### src/rtl/cache_sa_wb.sv
// Set-associative, write-back, write-allocate cache with one word per line.
// A CPU request is captured in IDLE and looked up in the following cycle.
// A miss optionally writes back a dirty victim, then refills from memory,
// and finally responds. Hit and miss counters saturate at all-ones.
module cache_sa_wb #(
    parameter int ADDR_W   = 32,
    parameter int DATA_W   = 32,
    parameter int NUM_SETS = 16,
    parameter int WAYS     = 2,
    parameter int CNT_W    = 16
) (
    input  logic              clk,
    input  logic              rst,
    input  logic              req_valid,
    output logic              req_ready,
    input  logic              req_write,
    input  logic [ADDR_W-1:0] req_addr,
    input  logic [DATA_W-1:0] req_wdata,
    output logic              resp_valid,
    output logic              resp_hit,
    output logic [DATA_W-1:0] resp_rdata,
    output logic              mem_req,
    output logic              mem_we,
    output logic [ADDR_W-1:0] mem_addr,
    output logic [DATA_W-1:0] mem_wdata,
    input  logic              mem_ack,
    input  logic [DATA_W-1:0] mem_rdata,
    output logic [CNT_W-1:0]  hit_count,
    output logic [CNT_W-1:0]  miss_count
);

    localparam int IDX_W = $clog2(NUM_SETS);
    localparam int TAG_W = ADDR_W - IDX_W - 2;
    localparam int WAY_W = (WAYS > 1) ? $clog2(WAYS) : 1;

    typedef enum logic [2:0] {
        IDLE,
        LOOKUP,
        WRITEBACK,
        REFILL,
        RESPOND
    } state_t;

    state_t state, state_nxt;

    // Request captured at acceptance (word address, direction, store data)
    logic [ADDR_W-3:0] line_p0;
    logic              write_p0;
    logic [DATA_W-1:0] wdata_p0;
    logic [WAY_W-1:0]  victim_p0;

    // Line storage and per-set replacement state
    logic [WAYS-1:0]   valid_r [NUM_SETS];
    logic [WAYS-1:0]   dirty_r [NUM_SETS];
    logic [WAY_W-1:0]  ptr_r   [NUM_SETS];
    logic [TAG_W-1:0]  tag_r   [NUM_SETS][WAYS];
    logic [DATA_W-1:0] data_r  [NUM_SETS][WAYS];

    logic [IDX_W-1:0]  idx;
    logic [TAG_W-1:0]  tag;
    logic              hit;
    logic [WAY_W-1:0]  hit_way;
    logic              inv_found;
    logic [WAY_W-1:0]  inv_way;
    logic [WAY_W-1:0]  wi;
    logic [WAY_W-1:0]  vic_way;
    logic              vic_dirty;
    logic [DATA_W-1:0] fill_word;

    // Byte-offset bits never select anything in a word-wide line.
    logic unused_bits;
    assign unused_bits = ^req_addr[1:0];

    assign idx       = line_p0[IDX_W-1:0];
    assign tag       = line_p0[ADDR_W-3:IDX_W];
    assign vic_way   = inv_found ? inv_way : ptr_r[idx];
    assign vic_dirty = valid_r[idx][vic_way] & dirty_r[idx][vic_way];
    assign fill_word = write_p0 ? wdata_p0 : mem_rdata;

    function automatic logic [CNT_W-1:0] sat_inc(input logic [CNT_W-1:0] c);
        return (&c) ? c : c + 1'b1;
    endfunction

    // Tag compare across the set; also find the lowest-numbered invalid way
    always_comb begin
        hit       = 1'b0;
        hit_way   = '0;
        inv_found = 1'b0;
        inv_way   = '0;
        wi        = '0;
        for (int w = WAYS - 1; w >= 0; w--) begin
            wi = WAY_W'(w);
            if (valid_r[idx][wi] && (tag_r[idx][wi] == tag)) begin
                hit     = 1'b1;
                hit_way = wi;
            end
            if (!valid_r[idx][wi]) begin
                inv_found = 1'b1;
                inv_way   = wi;
            end
        end
    end

    // State register
    always_ff @(posedge clk) begin
        if (rst) state <= IDLE;
        else     state <= state_nxt;
    end

    // Next-state and memory-port outputs
    always_comb begin
        state_nxt = state;
        req_ready = 1'b0;
        mem_req   = 1'b0;
        mem_we    = 1'b0;
        mem_addr  = '0;
        mem_wdata = '0;
        case (state)
            IDLE: begin
                req_ready = 1'b1;
                if (req_valid) state_nxt = LOOKUP;
            end
            LOOKUP: begin
                if (hit)            state_nxt = IDLE;
                else if (vic_dirty) state_nxt = WRITEBACK;
                else                state_nxt = REFILL;
            end
            WRITEBACK: begin
                mem_req   = 1'b1;
                mem_we    = 1'b1;
                mem_addr  = {tag_r[idx][victim_p0], idx, 2'b00};
                mem_wdata = data_r[idx][victim_p0];
                if (mem_ack) state_nxt = REFILL;
            end
            REFILL: begin
                mem_req  = 1'b1;
                mem_addr = {line_p0, 2'b00};
                if (mem_ack) state_nxt = RESPOND;
            end
            RESPOND: state_nxt = IDLE;
            default: state_nxt = IDLE;
        endcase
    end

    // Control state: valid/dirty bits, replacement pointers, response, counters
    always_ff @(posedge clk) begin
        if (rst) begin
            valid_r    <= '{default: '0};
            dirty_r    <= '{default: '0};
            ptr_r      <= '{default: '0};
            resp_valid <= 1'b0;
            resp_hit   <= 1'b0;
            resp_rdata <= '0;
            hit_count  <= '0;
            miss_count <= '0;
        end else begin
            resp_valid <= 1'b0;
            resp_hit   <= 1'b0;
            case (state)
                LOOKUP: begin
                    if (hit) begin
                        resp_valid <= 1'b1;
                        resp_hit   <= 1'b1;
                        hit_count  <= sat_inc(hit_count);
                        if (write_p0) begin
                            dirty_r[idx][hit_way] <= 1'b1;
                            resp_rdata            <= wdata_p0;
                        end else begin
                            resp_rdata <= data_r[idx][hit_way];
                        end
                    end else begin
                        miss_count <= sat_inc(miss_count);
                    end
                end
                REFILL: begin
                    if (mem_ack) begin
                        valid_r[idx][victim_p0] <= 1'b1;
                        dirty_r[idx][victim_p0] <= write_p0;
                        ptr_r[idx]              <= (WAYS == 1) ? '0 : victim_p0 + 1'b1;
                        resp_valid              <= 1'b1;
                        resp_rdata              <= fill_word;
                    end
                end
                default: ;
            endcase
        end
    end

    // Datapath: captured request, victim choice, tag and data arrays
    always_ff @(posedge clk) begin
        case (state)
            IDLE: begin
                if (req_valid) begin
                    line_p0  <= req_addr[ADDR_W-1:2];
                    write_p0 <= req_write;
                    wdata_p0 <= req_wdata;
                end
            end
            LOOKUP: begin
                if (hit && write_p0) data_r[idx][hit_way] <= wdata_p0;
                if (!hit)            victim_p0 <= vic_way;
            end
            REFILL: begin
                if (mem_ack) begin
                    tag_r[idx][victim_p0]  <= tag;
                    data_r[idx][victim_p0] <= fill_word;
                end
            end
            default: ;
        endcase
    end

endmodule

### config.mk
export PLATFORM = asap7
export DESIGN_NAME = cache_sa_wb
export DESIGN_NICKNAME = d
export VERILOG_FILES = /design/src/rtl/cache_sa_wb.sv
export SDC_FILE = /design/constraint.sdc
export NUM_CORES = 2
export LEC_CHECK = 0
export BUFFER_PORTS_ARGS = -buffer_cell BUFx2_ASAP7_75t_R
export CAP_MARGIN = 0
export CORE_MARGIN = 1
export CORE_UTILIZATION = 68
export CORNER = TC
export DETAILED_ROUTE_END_ITERATION = 8
export GPL_TIMING_DRIVEN = 0
export MAX_ROUTING_LAYER = M5
export PLACE_DENSITY = 0.88
export SYNTH_ARGS = -nofsm -noshare
export SYNTH_HDL_FRONTEND = slang
export SYNTH_SLANG_ARGS = --single-unit
### constraint.sdc
# times in ps, capacitances in fF
create_clock -name clk -period 840 [get_ports clk]
set_input_delay 84 -clock clk [delete_from_list [all_inputs] [get_ports clk]]
set_output_delay 84 -clock clk [all_outputs]
set_load 10 [all_outputs]
==> qor.yml <==
run_status:
  outcome: "finished, violations left"
  violations: "setup timing"
hold_path:
  hold_path_depth: 3
  min_from: "req_addr[28]"
  hold_path_end: "line_p0[26]"
  hold_path_class: "input port to register"
cells_and_area:
  areaGrowthSynthToFinish_pct: 6.48
  final_nets: 12400
  antenna_cells: 0
  postLayoutCellArea_um2: 1630
  drive_above_1_share: 0.386
setup_path:
  cp_top_family: "buffers and inverters"
  path_cells: "BUFx6f -> BUFx3 -> BUFx4f -> BUFx2 -> BUFx2 -> BUFx2 -> BUFx2 -> OA211x2 -> OR3x1 -> AO21x1 -> AO21x1 -> OA211x2 -> BUFx2"
  cp.arrival_ps: 774
  crit_path_end_kind: "primary output"
  startpoint_type: "register"
  slowest_delay_ps: 56
  path_class: "register to primary output"
  path_buf_inv: 8
  ff2ff_path_depth: 13
  reg2reg_to: "data_r[10][19]"
  r2r_setup_slack_ps: 3
  crit_slowest_cell: "BUFx2"
  worst-path-max-fanout: 19
  crit_top_cell: "BUFx2"
  cp.required_ps: 756
logic_synthesis:
  async_reset_ff_frac: 0
  ys_ff_latch: 2073
  netlist.area_leader.share: 0.394
  mappedNetlistArea_um2: 1530
  synth.yosys.seq_area_share: 0.394
  synth_area_leaders: "DFFHQNx1, NAND2x1, OA21x2, OA211x2, AOI21x1"
  synth_ff_type: "DFFHQNx1"
  syn-mean-instance-area_um2: 0.129
  synth_area_leader_cell: "DFFHQNx1"
  ys_warn_count: 1
  syn-instance-count: 11900
  yosys.cell_types.count: 45
floorplanning:
  core_um2: 2240
  start_util: 0.684
  dieHeight_um: 49.5
  die_w_um: 49.5
  dieArea_um2: 2450
  io_pins: 234
  rows: 175
place:
  routabilityCongestion: 0.934
  place_area_um2: 1560
  portBuffers: 228
  dp_hpwl_mm: 45.5
drt:
  wl_m2_mm: 14.3
  via_per_inst: 10.4
  dr_wl_m4_mm: 13.5
  num_vias: 134000
  first_pass_iters: 7
  wl_per_cell_um: 4.81
  ant_nets: 0
  postRouteWirelength_mm: 61.9
  wl_m3_mm: 27.6
  initialDrtViolationCount: 4737
  drc: 0
sta:
  final-max-slew-violation-count: 0
  fin_ws_ps: -18.1
  grt_setup_unrepaired: "yes"
  slew-limit-headroom: 0.440
  setup_violations: 10
  worst_pin_slew_ps: 179
  fmax_mhz: 1170
  hold_viol_final: 0
  final.period_utilization: 1.02
  skew_ps: 19.5
  finalCriticalPeriod_ps: 858
power_and_ir_drop:
  power_leakage_uw: 1.68
  power_uw: 14200
  ir_drop_mv: 4.49
  powerDensity_nw_per_um2: 8690
global_routing:
  grt_max_degree: 29
  grt_pass1_vias: 109000
  track_usage: 0.375
  grt-ovfl-total: 0
  grt_pass1_wl_mm: 81.1
clock_network:
  cts_root_buf: "BUFx16f"
  cts_tree: "done"
  clk_pin_slew_ps: 21
  insertion_delay_ps: 119
  htree_levels: 3
  cts_buffers: 107
  clockBufferDepth: 3
  cts.sinks: 2073
flow_run:
  cap_violations: 0
[sequential cells by signal, summed over array words and instances (netlist names), 3 cells and up, named ones only]
signal	cells
data_r	1024
tag_r	832
dirty_r	32
resp_rdata	32
valid_r	32
wdata_p0	32
line_p0	30
hit_count	16
miss_count	16
ptr_r	16
state	3
[tightest hold or removal path, cell delays in order]
cell and delay (ps):
BUFx2 15, BUFx2 21, AO21x1 22
[layout make-up]
cell class	count	area [um2]
timing repair buffer	328	23.9
clock inverter	31	4.01
tap	438	12.8
buffer	1218	100
inverter	691	30.3
sequential	2073	605
multi-input combinational	7916	800
clock buffer	171	58.4
fill	10800	609
tie	2	0.0875
[layout by cell type, fill, tap and decap left out, types with 29 or more instances in the layout]
cell type / n
OR2x2: 229
INVx1: 687
AND2x2: 322
OAI21x1: 149
BUFx6f: 70
BUFx24: 111
NOR2x1: 221
AO21x1: 688
NAND2x1: 2053
AO33x2: 60
BUFx3: 194
OA21x2: 1305
OAI22x1: 136
AOI211x1: 31
AO22x1: 36
BUFx4f: 74
OR5x1: 29
OR3x1: 315
DFFHQNx1: 2072
AO32x1: 35
BUFx2: 1236
AO211x2: 47
AND3x1: 362
OR4x1: 66
OA211x2: 1044
AOI21x1: 631
[timing repair]
item,CTS,global route
endpoints found under the hold margin,68,0
setup buffers,0,0
endpoints found under the setup margin,46,10
hold buffers,100,0
cloned,0,0
gates resized for setup,57,8
[metal layers]
metal / GRT usage / up-vias / share of wire
M4: 0.145 / 4011 / 0.22
M1: - / 41600 / -
M5: 0.165 / 0 / 0.10
M7: - / - / 0
M2: 0.551 / 69400 / 0.23
M3: 0.564 / 19100 / 0.45
M6: - / 0 / 0
[cells in the mapped netlist, drive strengths merged, types with 17 or more instances]
| cell type | instances |
|---|---|
| OR3 | 316 |
| AOI221 | 22 |
| AO21 | 688 |
| AO221 | 27 |
| OA211 | 1044 |
| OA21 | 1305 |
| NAND2 | 2053 |
| NOR3 | 19 |
| INV | 691 |
| OR5 | 29 |
| DFFHQN | 2073 |
| AND2 | 325 |
| AO33 | 60 |
| AOI22 | 17 |
| BUF | 1228 |
| AO211 | 47 |
| NOR2 | 224 |
| OR4 | 67 |
| AOI211 | 31 |
| XNOR2 | 23 |
| AND3 | 362 |
| AOI21 | 631 |
| OR2 | 229 |
| AO32 | 35 |
| OAI22 | 136 |
| AO22 | 36 |
| OAI21 | 149 |
| AND4 | 19 |
[worst max-delay path by stage]
stage               startpoint             to  cells past startpoint
finish                register   mem_wdata[3]                     13
global route          register   mem_wdata[3]                     14
global placement      register   mem_addr[22]                     13
detailed placement    register   mem_addr[22]                     13
CTS                   register  mem_wdata[23]                     12
floorplan             register  mem_wdata[14]                     15
[per-stage QoR]
step / TNS, ps / hold WS [ps] / std cells / util / worst slack, ps
after floorplan: 0 / 50.0 / 11900 / - / 251
after global placement: 0 / 51.2 / 12600 / 0.697 / 7.56
after detailed placement: 0 / 51.5 / 12600 / 0.697 / 12.3
after CTS: 0 / 0.173 / 12900 / 0.729 / 0.150
after global routing: -0.139 / 8.12 / 12900 / 0.729 / -0.139
final: -90.2 / 10.2 / 12900 / 0.729 / -18.1
[logic make-up after synthesis]
kind of cell / share of synthesized area
AOI/OAI and AO/OA: 0.307
xor gates and xnor gates: 0.00240
buffers and inverters: 0.0847
DFF: 0.394
other: 0.0000285
and+or+nand+nor: 0.212
[where the power goes]
part / total (uW) / switching, uW / leakage [uW] / internal, uW
registers: 4390 / 462 / 0.444 / 3930
logic: 7140 / 4470 / 1.13 / 2670
clock network: 2680 / 1110 / 0.0975 / 1560
Note: power is estimated with default switching activity, not from simulation.
